===== config.mk =====
export PLATFORM = ihp-sg13g2
export DESIGN_NAME = instr_issuer
export DESIGN_NICKNAME = d
export VERILOG_FILES = /design/src/rtl/instr_issuer.sv
export SDC_FILE = /design/constraint.sdc
export NUM_CORES = 1
export LEC_CHECK = 0
export BUFFER_PORTS_ARGS = -buffer_cell sg13g2_buf_2
export CAP_MARGIN = 10
export CORE_ASPECT_RATIO = 0.7
export CORE_MARGIN = 30
export CORE_UTILIZATION = 58
export DETAILED_ROUTE_END_ITERATION = 8
export PLACE_DENSITY = 0.85
export SYNTH_ARGS = -nofsm -noshare
export SYNTH_HDL_FRONTEND = slang
export SYNTH_SLANG_ARGS = --single-unit

===== constraint.sdc =====
create_clock -name clk -period 1.2 [get_ports clk]
set_clock_uncertainty 0.1 [all_clocks]
set_input_delay 0.06 -clock clk [delete_from_list [all_inputs] [get_ports clk]]
set_output_delay 0.06 -clock clk [all_outputs]
set_load 0.01 [all_outputs]

===== src/rtl/instr_issuer.sv =====
// -----------------------------------------------------------------------------
// instr_issuer
//
// Transmit side of the ctrl instruction byte interface. Requests arrive as
// {opcode, address} pairs over a valid/ready handshake and are queued in a
// small FIFO. An issue FSM pops one entry at a time and presents it to ctrl as
// a one-cycle enable strobe with the packed word on value. After every strobe
// the FSM idles for GAP_CYCLES cycles so that ctrl's decoded address settles
// before the next word arrives.
//
// Parameters
//   ADDRESS_BITS  width of the address field, value[ADDRESS_BITS-1:0]
//   INSTR_BITS    width of the opcode field, value[VALUE_BITS-1:ADDRESS_BITS]
//   FIFO_DEPTH    number of buffered requests (power of two, >= 2)
//   GAP_CYCLES    idle cycles forced after each strobe (0..15)
//
// Ports
//   clk          in   rising-edge clock
//   rst          in   asynchronous reset, active-high
//   req_valid    in   request present
//   req_ready    out  FIFO has a free slot (depends on the fill count only)
//   req_instr    in   opcode to issue
//   req_address  in   address to issue
//   enable       out  one-cycle strobe to ctrl.enable (registered)
//   value        out  {instr, address} to ctrl.value (registered, holds)
//   busy         out  FIFO non-empty or FSM not idle
//   err          out  sticky illegal-opcode flag
//
// Build option
//   INSTR_ISSUER_OPCODE_CHECK_EN  when defined, requests whose opcode is not
//   one-hot complete the handshake but are dropped, and err latches high
//   until reset. When undefined, every opcode is queued and err is tied low.
// -----------------------------------------------------------------------------
module instr_issuer #(
    parameter int ADDRESS_BITS = 5,
    parameter int INSTR_BITS   = 3,
    parameter int FIFO_DEPTH   = 4,
    parameter int GAP_CYCLES   = 1
) (
    input  logic                               clk,
    input  logic                               rst,
    input  logic                               req_valid,
    output logic                               req_ready,
    input  logic [INSTR_BITS-1:0]              req_instr,
    input  logic [ADDRESS_BITS-1:0]            req_address,
    output logic                               enable,
    output logic [INSTR_BITS+ADDRESS_BITS-1:0] value,
    output logic                               busy,
    output logic                               err
);

    localparam int VALUE_BITS = INSTR_BITS + ADDRESS_BITS;
    localparam int PTR_W      = $clog2(FIFO_DEPTH);
    localparam int CNT_W      = PTR_W + 1;

    localparam logic [CNT_W-1:0] DEPTH_C = CNT_W'(FIFO_DEPTH);
    localparam logic [3:0]       GAP_C   = 4'(GAP_CYCLES);

    typedef enum logic [1:0] {
        S_IDLE  = 2'd0,
        S_ISSUE = 2'd1,
        S_GAP   = 2'd2
    } state_t;

    // An opcode is legal when exactly one bit is set.
    function automatic logic opcode_legal(input logic [INSTR_BITS-1:0] op);
        return (op != '0) && ((op & (op - INSTR_BITS'(1))) == '0);
    endfunction

    // ------------------------------------------------------------------
    // FIFO storage and bookkeeping
    // ------------------------------------------------------------------
    logic [VALUE_BITS-1:0] mem [FIFO_DEPTH];
    logic [PTR_W-1:0]      wr_ptr;
    logic [PTR_W-1:0]      rd_ptr;
    logic [CNT_W-1:0]      count;
    logic [VALUE_BITS-1:0] head;

    logic accept;
    logic push;
    logic pop;

    state_t          state;
    state_t          state_n;
    logic [3:0]      gap_cnt;
    logic [3:0]      gap_n;
    logic            enable_n;
    logic [VALUE_BITS-1:0] value_n;

    // Ready depends on the registered count only, so a held request is
    // taken on the edge after a pop has freed a slot.
    assign req_ready = (count < DEPTH_C);
    assign accept    = req_valid && req_ready;
    assign head      = mem[rd_ptr];

`ifdef INSTR_ISSUER_OPCODE_CHECK_EN
    // Illegal opcodes still complete the handshake so the requester never
    // stalls on them; they simply never reach the FIFO.
    assign push = accept && opcode_legal(req_instr);

    always_ff @(posedge clk or posedge rst) begin
        if (rst) begin
            err <= 1'b0;
        end else if (accept && !opcode_legal(req_instr)) begin
            err <= 1'b1;
        end
    end
`else
    assign push = accept;
    assign err  = 1'b0;
`endif

    // Entry storage carries data only and is not reset.
    always_ff @(posedge clk) begin
        if (push) begin
            mem[wr_ptr] <= {req_instr, req_address};
        end
    end

    // Pointers wrap naturally because FIFO_DEPTH is a power of two.
    always_ff @(posedge clk or posedge rst) begin
        if (rst) begin
            wr_ptr <= '0;
            rd_ptr <= '0;
            count  <= '0;
        end else begin
            if (push) begin
                wr_ptr <= wr_ptr + PTR_W'(1);
            end
            if (pop) begin
                rd_ptr <= rd_ptr + PTR_W'(1);
            end
            unique case ({push, pop})
                2'b10:   count <= count + CNT_W'(1);
                2'b01:   count <= count - CNT_W'(1);
                default: count <= count;
            endcase
        end
    end

    // ------------------------------------------------------------------
    // Issue FSM: state register
    // ------------------------------------------------------------------
    always_ff @(posedge clk or posedge rst) begin
        if (rst) begin
            state   <= S_IDLE;
            gap_cnt <= '0;
            enable  <= 1'b0;
            value   <= '0;
        end else begin
            state   <= state_n;
            gap_cnt <= gap_n;
            enable  <= enable_n;
            value   <= value_n;
        end
    end

    // ------------------------------------------------------------------
    // Issue FSM: next state and registered-output inputs
    // ------------------------------------------------------------------
    always_comb begin
        state_n  = state;
        gap_n    = gap_cnt;
        enable_n = 1'b0;
        value_n  = value;
        pop      = 1'b0;

        unique case (state)
            S_IDLE: begin
                if (count != '0) begin
                    enable_n = 1'b1;
                    value_n  = head;
                    pop      = 1'b1;
                    state_n  = S_ISSUE;
                end
            end

            S_ISSUE: begin
                // enable drops here in every case. With no gap configured
                // the return through IDLE still gives one low cycle, so the
                // strobe stays a single-cycle pulse and the spacing between
                // strobes is GAP_CYCLES + 2 in both configurations.
                if (GAP_CYCLES > 0) begin
                    gap_n   = GAP_C;
                    state_n = S_GAP;
                end else begin
                    state_n = S_IDLE;
                end
            end

            S_GAP: begin
                gap_n = gap_cnt - 4'd1;
                if (gap_cnt <= 4'd1) begin
                    state_n = S_IDLE;
                end
            end

            default: begin
                state_n = S_IDLE;
            end
        endcase
    end

    assign busy = (count != '0) || (state != S_IDLE);

endmodule

==> flow_metrics.py, run 1 <==
metrics = {
    "critical_path": {
        "end_kind": "register",
        "cp_data_arrival_time_ns": 1.20,
        "max_stage_delay_ns": 0.34,
        "crit_required_ns": 1.21,
        "crit_chain": "dlygate4sd3_1 -> buf_2 -> nor2b_2 -> nand2_2 -> nor2_2 -> buf_1 -> mux2_1",
        "path_class": "in -> reg",
        "crit_family": "buffers and inverters",
        "path_max_fanout": 5,
        "crit_buf_inv": 3,
        "ff2ff_setup_slack_ns": 0.08,
        "ff2ff_path_depth": 5,
        "cpMaxStageDelayCell": "dlygate4sd3_1",
        "crit_cells": 7,
        "start_kind": "input pin",
    },
    "sta": {
        "drv_fanout": 0,
        "max-slew-margin-rel": 0.912,
        "tns_ns": 0,
        "fin_crit_ns": 1.19,
        "fmax_mhz": 843,
        "maxSlewViolCount": 0,
        "grt_setup_unrepaired": "no",
        "final-setup-viol-count": 0,
        "fin_crit_sh": 0.988,
        "worst_pin_slew_ns": 0.219,
        "finalHoldViolCount": 0,
    },
    "cts": {
        "cts_tree": "built",
        "cts_sinks": 54,
        "cts.path.max_buffers": 2,
        "cts_root_buf": "buf_4",
        "clock_latency_ns": 0.23,
        "cts.clk_slew.worst_paths_ns": 0.05,
        "numCtsBuffers": 9,
        "cts_resized": 0,
        "htree_num_levels": 3,
    },
    "pwr": {
        "leakage_nw": 173,
        "max-vdd-ir-drop_mv": 11.1,
        "power_density_nw_per_um2": 1220,
        "total_power_w": 0.00630,
    },
    "grt": {
        "grt-ovfl-total": 0,
        "grt_max_degree": 9,
        "grt_pass1_wl_mm": 10.1,
        "grt_pass1_vias": 1560,
        "gr-usage-all-layers": 0.0420,
        "antenna_found_initial": 0,
    },
    "floorplan": {
        "die_h_um": 132,
        "ioPinCount": 23,
        "core_area_um2": 7410,
        "num_rows": 19,
        "tap_cells": 0,
        "die_area_um2": 21600,
        "start_util": 0.586,
        "die_width_um": 163,
    },
    "synthesis": {
        "netlist_instances": 166,
        "ys_types": 29,
        "synth_area_um2": 4350,
        "synth-simple-area-share": 0.0727,
        "ys_ff_latch": 54,
        "yosysWarningCount": 1,
        "ys_seq_area_frac": 0.609,
        "synth-compound-area-share": 0.0209,
        "syn_area_per_cell_um2": 26.2,
        "synthMuxAreaShare": 0.250,
        "synth_comb_area_leader": "multiplexers",
        "synthXorXnorAreaFrac": 0.0234,
    },
    "route": {
        "post_drt_wl_per_cell_um": 25.9,
        "viasPerCell": 5.64,
        "firstDrtPassIters": 4,
        "route.detailed.drc": 0,
        "drt-initial-drc-count": 92,
        "ant_nets": 0,
        "vias": 1422,
        "wl_mm": 6.52,
    },
    "run_status": {
        "run_status": "finished, final reports clean",
    },
    "flow_run": {
        "drv_cap": 0,
    },
    "placement": {
        "port_buffers": 21,
        "globalplace.congestion": 0.470,
        "place_hpwl_mm": 5.01,
    },
    "worst_hold_path": {
        "min_path_type": "in -> async",
    },
    "layout": {
        "drive_gt1_frac": 0.187,
        "syn2layout_area_growth_pct": 19.1,
        "fill_cells": 326,
        "finalNetCount": 263,
        "diodes": 0,
    },
}
-- synth_stat cells (all sizes together) --
library cell,count,area share
mux2,43,0.18
inv,4,0.0054
tiehi,1,0.0017
nand2,4,0.0075
nor3,4,0.012
o21ai,6,0.013
xor2,2,0.0067
and2,1,0.0021
buf,6,0.016
or2,2,0.0042
nand3b,1,0.0029
nor2b,4,0.010
xnor2,5,0.017
tielo,1,0.0017
nand3,3,0.0063
a21oi,4,0.0084
dfrbpq,54,0.61
nor2,6,0.013
mux4,8,0.070
nor4,2,0.0050
nand2b,5,0.010
-- path summary, 6_finish.rpt --
check | endpoint | from
worst max register to register | mem[3][0] | count[2]
worst min register to register | value[3] | value[3]
max in group asynchronous | value[2] | rst
worst max-delay path | mem[3][0] | req_valid
worst min-delay path | count[2] | rst
min in group clk | value[3] | value[3]
-- registers in the layout (all words and copies together) (netlist names) --
name and count:
rd_ptr 2, gap_cnt 4, count 3, wr_ptr 2, value 8, enable 1, mem 32, state 2
-- metal layers --
metal   up-vias  global-route usage  routed length, um
Metal1      785                   -                  -
Metal2      629               0.103               3620
Metal3        8              0.0687               2870
Metal4        0                   0                 29
Metal5        -                   0                  0
-- logic make-up after synthesis --
logic type,Yosys count
flops,54
buf+inv,10
other cells,2
compound gates,10
mux,51
xor+xnor,7
simple gates,32
-- per-stage QoR --
| stage | cells | worst slack [ns] | instance area (um^2) | util | hold WS (ns) |
|---|---|---|---|---|---|
| 2_1_floorplan | 197 | 0.168 | 4570 | - | 0.0892 |
| 6_report | 252 | 0.0140 | 5180 | 0.698 | 0.0900 |
| 5_1_grt | 252 | 0.000814 | 5180 | 0.698 | 0.0848 |
| 3_3_place_gp | 230 | 0.136 | 4870 | 0.658 | 0.175 |
| 3_5_place_dp | 230 | 0.105 | 4870 | 0.658 | 0.179 |
| 4_1_cts | 250 | 0.0242 | 5160 | 0.696 | 0.0813 |
-- power breakdown --
| part | total, W | internal (W) | switching [W] |
|---|---|---|---|
| Combinational | 0.00171 | 0.00112 | 0.000591 |
| Clock | 0.000644 | 0.000281 | 0.000363 |
| Sequential | 0.00395 | 0.00358 | 0.000371 |
| Total | 0.00630 | 0.00498 | 0.00133 |
-- worst reg2reg max path, stage delays in order (launching register included) --
cell,delay (ns)
dfrbpq_1,0.23
nor2b_2,0.14
nand2_2,0.11
nor2_2,0.10
buf_1,0.14
mux2_1,0.19
-- repair_timing --
item	in CTS	in global routing
hold buffers	9	0
setup buffers	0	2
endpoints found under the setup margin	0	11
hold endpoints to repair	33	0
-- placed cells by master (no fill, tap or decap) --
master         netlist  routed
nor4_1               2       2
inv_1                3       5
nor2b_1              2       2
nand3b_1             1       1
nor2b_2              2       2
inv_2                1       1
nand2_2              1       1
tielo                1       1
mux4_1               8       8
buf_1                3      12
dfrbpq_1            54      54
buf_2                1      24
nand3_1              3       3
or2_1                2       2
nor3_1               2       2
and2_1               1       1
mux2_1              43      43
nor2_2               3       3
a21oi_1              4       4
nor2_1               3       3
buf_4                1      13
xnor2_1              5       5
xor2_1               2       2
dlygate4sd3_1        0       9
nand2b_1             5       5
nand2_1              3       3
o21ai_1              6       6
nor3_2               2       2
buf_8                1       1
tiehi                1      32
-- cell type report --
class,instances,area (um^2),share of cell area
Sequential cell,54,2650,0.511
Multi-Input combinational cell,100,1590,0.308
Timing Repair Buffer,50,533,0.103
Inverter,4,23.6,0.00456
Clock buffer,9,131,0.0252
Clock inverter,2,10.9,0.00210
Tie cell,33,240,0.0463
No activity file was read; power rests on OpenSTA's default activity.
==> inputs of run 2 (changes only) <==
--- a/config.mk
+++ b/config.mk
@@ -8,10 +8,11 @@
 export BUFFER_PORTS_ARGS = -buffer_cell sg13g2_buf_2
 export CAP_MARGIN = 10
 export CORE_ASPECT_RATIO = 0.7
-export CORE_MARGIN = 30
-export CORE_UTILIZATION = 58
+export CORE_MARGIN = 25
+export CORE_UTILIZATION = 59
+export CTS_BUF_LIST = sg13g2_buf_8
 export DETAILED_ROUTE_END_ITERATION = 8
-export PLACE_DENSITY = 0.85
+export PLACE_DENSITY = 0.87
 export SYNTH_ARGS = -nofsm -noshare
 export SYNTH_HDL_FRONTEND = slang
 export SYNTH_SLANG_ARGS = --single-unit
==> run 2 against run 1 <==
Net effect:
- sequential share of layout area decreased by 0.36 points
- non-clock buffer count decreased by 7
- clock power increased by 52%
- cell count decreased by 2.8%
- critical path depth decreased by 3
- fmax increased by 5.0%
- critical path type is now reg -> reg
- critical endpoint is now value[7]
==> flow_metrics.py, run 2 (synthesis gave the netlist of run 1 again) <==
metrics = {
    "run_status": {
        "run_status": "finished, final reports clean",
    },
    "route": {
        "drt-initial-drc-count": 63,
        "ant_nets": 0,
        "wl_mm": 7.29,
        "firstDrtPassIters": 4,
        "viasPerCell": 6.19,
        "vias": 1516,
        "route.detailed.drc": 0,
        "post_drt_wl_per_cell_um": 29.8,
    },
    "critical_path": {
        "startpoint": "count[2]",
        "r2r_start": "count[2]",
        "crit_required_ns": 1.16,
        "path_max_fanout": 8,
        "cp_data_arrival_time_ns": 1.09,
        "crit_buf_inv": 1,
        "end_kind": "register",
        "path_class": "reg -> reg",
        "cpMaxStageDelayCell": "nor3_1",
        "crit_chain": "nor3_1 -> nor2b_2 -> buf_8 -> mux2_1",
        "crit_family": "simple AND/OR/NAND/NOR gates",
        "start_kind": "register",
        "max_stage_delay_ns": 0.27,
    },
    "grt": {
        "grt_max_degree": 9,
        "antenna_found_initial": 0,
        "grt-ovfl-total": 0,
        "gr-usage-all-layers": 0.0557,
        "grt_pass1_vias": 1581,
        "grt_pass1_wl_mm": 11.2,
    },
    "sta": {
        "fin_crit_sh": 0.941,
        "fin_crit_ns": 1.13,
        "grt_setup_unrepaired": "no",
        "tns_ns": 0,
        "fmax_mhz": 885,
        "max-slew-margin-rel": 0.888,
        "worst_pin_slew_ns": 0.280,
        "final-setup-viol-count": 0,
        "drv_fanout": 0,
        "finalHoldViolCount": 0,
        "maxSlewViolCount": 0,
    },
    "cts": {
        "postCtsSetupBuffers": 0,
        "cts_tree": "built",
        "cts_root_buf": "buf_8",
        "clock_latency_ns": 0.18,
        "htree_num_levels": 3,
        "cts_sinks": 54,
        "cts.clk_slew.worst_paths_ns": 0.03,
        "numCtsBuffers": 9,
        "cts.path.max_buffers": 2,
    },
    "floorplan": {
        "die_width_um": 153,
        "die_area_um2": 18600,
        "core_area_um2": 6920,
        "die_h_um": 122,
        "tap_cells": 0,
        "start_util": 0.628,
        "ioPinCount": 23,
        "num_rows": 18,
    },
    "layout": {
        "drive_gt1_frac": 0.196,
        "registers.top_by_ff_count": "mem",
        "diodes": 0,
        "final_cell_mix": "dfrbpq_1, mux2_1, tiehi",
        "finalNetCount": 256,
        "largest_reg_flops": 32,
        "final_common_cell": "dfrbpq_1",
        "fill_cells": 263,
        "reg_top3": "mem: 32 flops, value: 8 flops, gap_cnt: 4 flops",
        "syn2layout_area_growth_pct": 20.0,
    },
    "placement": {
        "place_hpwl_mm": 5.32,
        "port_buffers": 21,
        "globalplace.congestion": 0.461,
    },
    "flow_run": {
        "drv_cap": 0,
    },
    "pwr": {
        "max-vdd-ir-drop_mv": 9.52,
        "total_power_w": 0.00670,
        "power_density_nw_per_um2": 1290,
        "leakage_nw": 147,
    },
    "worst_hold_path": {
        "min_path_type": "in -> reg",
        "min_from": "req_valid",
    },
}
[run 2: power breakdown]
part | total [W] | switching, W | internal [W]
sequential | 0.00399 | 0.000397 | 0.00359
clock | 0.000977 | 0.000420 | 0.000557
combinational | 0.00174 | 0.000633 | 0.00111
[run 2: path summary, 6_finish.rpt]
check,cells past startpoint,slack (ns),to
max in group asynchronous,3,0.58,value[3]
worst max register to register,4,0.07,value[7]
worst min-delay path,3,0.07,wr_ptr[0]
min in group asynchronous,2,0.13,value[0]
worst max-delay path,4,0.07,value[7]
worst min register to register,1,0.22,mem[1][6]
[run 2: what timing repair did]
item                                   CTS  global route
hold buffers                             6             2
setup endpoints to repair                0            12
endpoints found under the hold margin    8             4
gates resized for setup                  0             3
[run 2: metrics by stage]
step                      area [um^2]  std cells   util  setup WS [ns]  hold slack [ns]
after CTS                        5170        243  0.747         0.0399          0.00182
after global routing             5210        245  0.753        0.00771           0.0850
after detailed placement         4850        226  0.701         0.0480            0.183
after floorplan                  4570        197      -          0.168           0.0892
after global placement           4850        226  0.701          0.145            0.173
final                            5210        245  0.753         0.0706           0.0736
[run 2: cell type report]
cell class | instances | area, um^2 | area share
repair buffers | 43 | 488 | 0.0936
flip-flops and latches | 54 | 2650 | 0.507
clock buffers | 9 | 212 | 0.0407
tie cells | 33 | 240 | 0.0459
inverters | 4 | 23.6 | 0.00452
clock inverters | 2 | 10.9 | 0.00209
multi-input cells | 100 | 1590 | 0.306
[run 2: worst reg2reg max path, stage delays in order, from the launching register on]
cell and delay, ns:
dfrbpq_1 0.23, nor3_1 0.27, nor2b_2 0.15, buf_8 0.13, mux2_1 0.14
[run 2: routing by layer]
metal   up-vias  wire length (um)  global-route usage
Metal1      772                 -                   -
Metal2      714              4260               0.159
Metal3       30              2870              0.0746
Metal4        0               164             0.00203
Metal5        -                 0                   0
==> inputs of run 3 (changes only) <==
--- a/config.mk
+++ b/config.mk
@@ -12,6 +12,7 @@
 export CORE_UTILIZATION = 59
 export CTS_BUF_LIST = sg13g2_buf_8
 export DETAILED_ROUTE_END_ITERATION = 8
+export HOLD_SLACK_MARGIN = 0.15
 export PLACE_DENSITY = 0.87
 export SYNTH_ARGS = -nofsm -noshare
 export SYNTH_HDL_FRONTEND = slang
==> run 3 against run 2 <==
Net effect:
- non-clock buffer count is 3 higher
- total power is 0.47% higher
- clock-buffer cell count stayed put
- register-to-register slack worse by 0.02 ns
- sequential power hardly changed
- sequential share of layout area is 0.46 points lower
- sequential cell count stayed put
- die area stayed put
- via count is 1.1% higher
- critical path depth stayed put
- clock power hardly changed
- critical endpoint is now count[2]
- largest cell class unchanged
==> flow_metrics.py, run 3 (synthesis gave the netlist of run 1 again) <==
metrics = {
    "run_status": {
        "run_status": "finished, final reports clean",
    },
    "grt": {
        "antenna_found_initial": 0,
        "gr-usage-all-layers": 0.0557,
        "grt-ovfl-total": 0,
        "grt_pass1_wl_mm": 11.3,
        "grt_max_degree": 9,
        "grt_pass1_vias": 1629,
    },
    "route": {
        "dr_wl_metal4_um": 168,
        "route.detailed.drc": 0,
        "vias": 1533,
        "viasPerCell": 6.18,
        "drt-metal2-wl_mm": 4.31,
        "ant_nets": 0,
        "post_drt_wl_per_cell_um": 29.5,
        "metal3WireLength_mm": 2.85,
        "highest_layer": "Metal4",
        "wl_mm": 7.33,
        "firstDrtPassIters": 4,
        "drt-initial-drc-count": 81,
    },
    "placement": {
        "port_buffers": 21,
        "dp_cells": 226,
        "place_hpwl_mm": 5.32,
        "globalplace.congestion": 0.461,
    },
    "sta": {
        "fin_crit_ns": 1.15,
        "drv_fanout": 0,
        "worst_pin_slew_ns": 0.276,
        "finalHoldViolCount": 0,
        "final-setup-viol-count": 0,
        "fmax_mhz": 873,
        "tns_ns": 0,
        "grt_setup_unrepaired": "no",
        "maxSlewViolCount": 0,
        "timing.hold.ws_ns": 0.136,
        "max-slew-margin-rel": 0.890,
        "fin_crit_sh": 0.954,
    },
    "layout": {
        "final_core_util": 0.760,
        "largest_reg_flops": 32,
        "final_cell_mix": "dfrbpq_1, mux2_1, tiehi",
        "seqCellArea_um2": 2650,
        "finalNetCount": 259,
        "syn2layout_area_growth_pct": 21.0,
        "final_cells": 248,
        "diodes": 0,
        "reg_top3": "mem: 32 flops, value: 8 flops, gap_cnt: 4 flops",
        "registers.top_by_ff_count": "mem",
        "final_common_cell": "dfrbpq_1",
        "multi_input_area_um2": 1590,
        "fill_cells": 267,
        "drive_gt1_frac": 0.190,
    },
    "pwr": {
        "max-vdd-ir-drop_mv": 7.02,
        "total_power_w": 0.00673,
        "power_density_nw_per_um2": 1280,
        "leakage_nw": 144,
    },
    "critical_path": {
        "cp_data_arrival_time_ns": 1.10,
        "crit_required_ns": 1.16,
        "regToRegEndpoint": "count[2]",
        "cpMaxStageDelayCell": "dlygate4sd3_1",
        "setup.worst_path.end": "count[2]",
        "path_max_fanout": 6,
        "r2r_start": "count[0]",
        "max_stage_delay_ns": 0.40,
        "end_kind": "register",
        "path_class": "reg -> reg",
        "ff2ff_setup_slack_ns": 0.05,
        "startpoint": "count[0]",
        "start_kind": "register",
        "crit_chain": "nand3_1 -> dlygate4sd3_1 -> a21oi_1 -> or2_1",
        "ff2ff_path_depth": 4,
    },
    "floorplan": {
        "core_area_um2": 6920,
        "start_util": 0.628,
        "tap_cells": 0,
        "die_width_um": 153,
        "die_area_um2": 18600,
        "num_rows": 18,
        "die_h_um": 122,
        "ioPinCount": 23,
    },
    "cts": {
        "cts_sinks": 54,
        "numCtsBuffers": 9,
        "cts_root_buf": "buf_8",
        "htree_num_levels": 3,
        "cts_tree": "built",
        "postCtsSetupBuffers": 0,
        "cts.path.max_buffers": 2,
        "clock_latency_ns": 0.18,
        "cts.clk_slew.worst_paths_ns": 0.03,
    },
    "worst_hold_path": {
        "min_path_type": "in -> reg",
        "min_from": "req_valid",
    },
    "flow_run": {
        "drv_cap": 0,
    },
}
[run 3: cell types whose count changed in the layout (fill, tap and decap cells not counted)]
cell / before / now
buf_2: 26 / 25
buf_1: 5 / 6
dlygate4sd3_1: 8 / 11
[run 3: power by group]
part,internal [W],switching (W)
sequential,0.00359,0.000396
clock,0.000557,0.000419
combinational,0.00114,0.000634
[run 3: how the worst min path moves through the flow]
stage / endpoint / slack, ns / cells after the start
global route: count[1] / 0.17 / 5
CTS: count[1] / 0.12 / 5
global placement: mem[2][5] / 0.17 / 2
detailed placement: mem[2][4] / 0.18 / 2
finish: count[1] / 0.14 / 5
floorplan: mem[0][0] / 0.09 / 1
[run 3: routing by layer]
layer | global-route usage | vias to the layer above
Metal1 | - | 773
Metal2 | 0.158 | 725
Metal3 | 0.0750 | 35
Metal4 | 0.00153 | 0
Metal5 | 0 | -
[run 3: critical path, delay by kind of cell, from the launching register on]
kind	cells	cell delay, ns
AO/OA/AOI/OAI	1	0.09
buffers and inverters	1	0.40
flip-flops	1	0.25
AND/OR/NAND/NOR	2	0.19
[run 3: stage by stage]
step | area [um^2] | setup WS [ns]
6_report | 5260 | 0.0547
5_1_grt | 5260 | 0.00195
3_5_place_dp | 4850 | 0.0480
4_1_cts | 5260 | 0.0399
2_1_floorplan | 4570 | 0.168
3_3_place_gp | 4850 | 0.145
[run 3: area by class of cell]
type | count | area share
inverter | 4 | 0.00448
sequential | 54 | 0.503
clock inverter | 2 | 0.00207
tie | 33 | 0.0455
clock buffer | 9 | 0.0404
timing repair buffer | 46 | 0.102
multi-input combinational | 100 | 0.303
[run 3: timing repair]
action | in CTS | in global routing
resized for setup | 0 | 2
endpoints found under the setup margin | 0 | 7
hold endpoints to repair | 42 | 0
hold buffers | 11 | 0
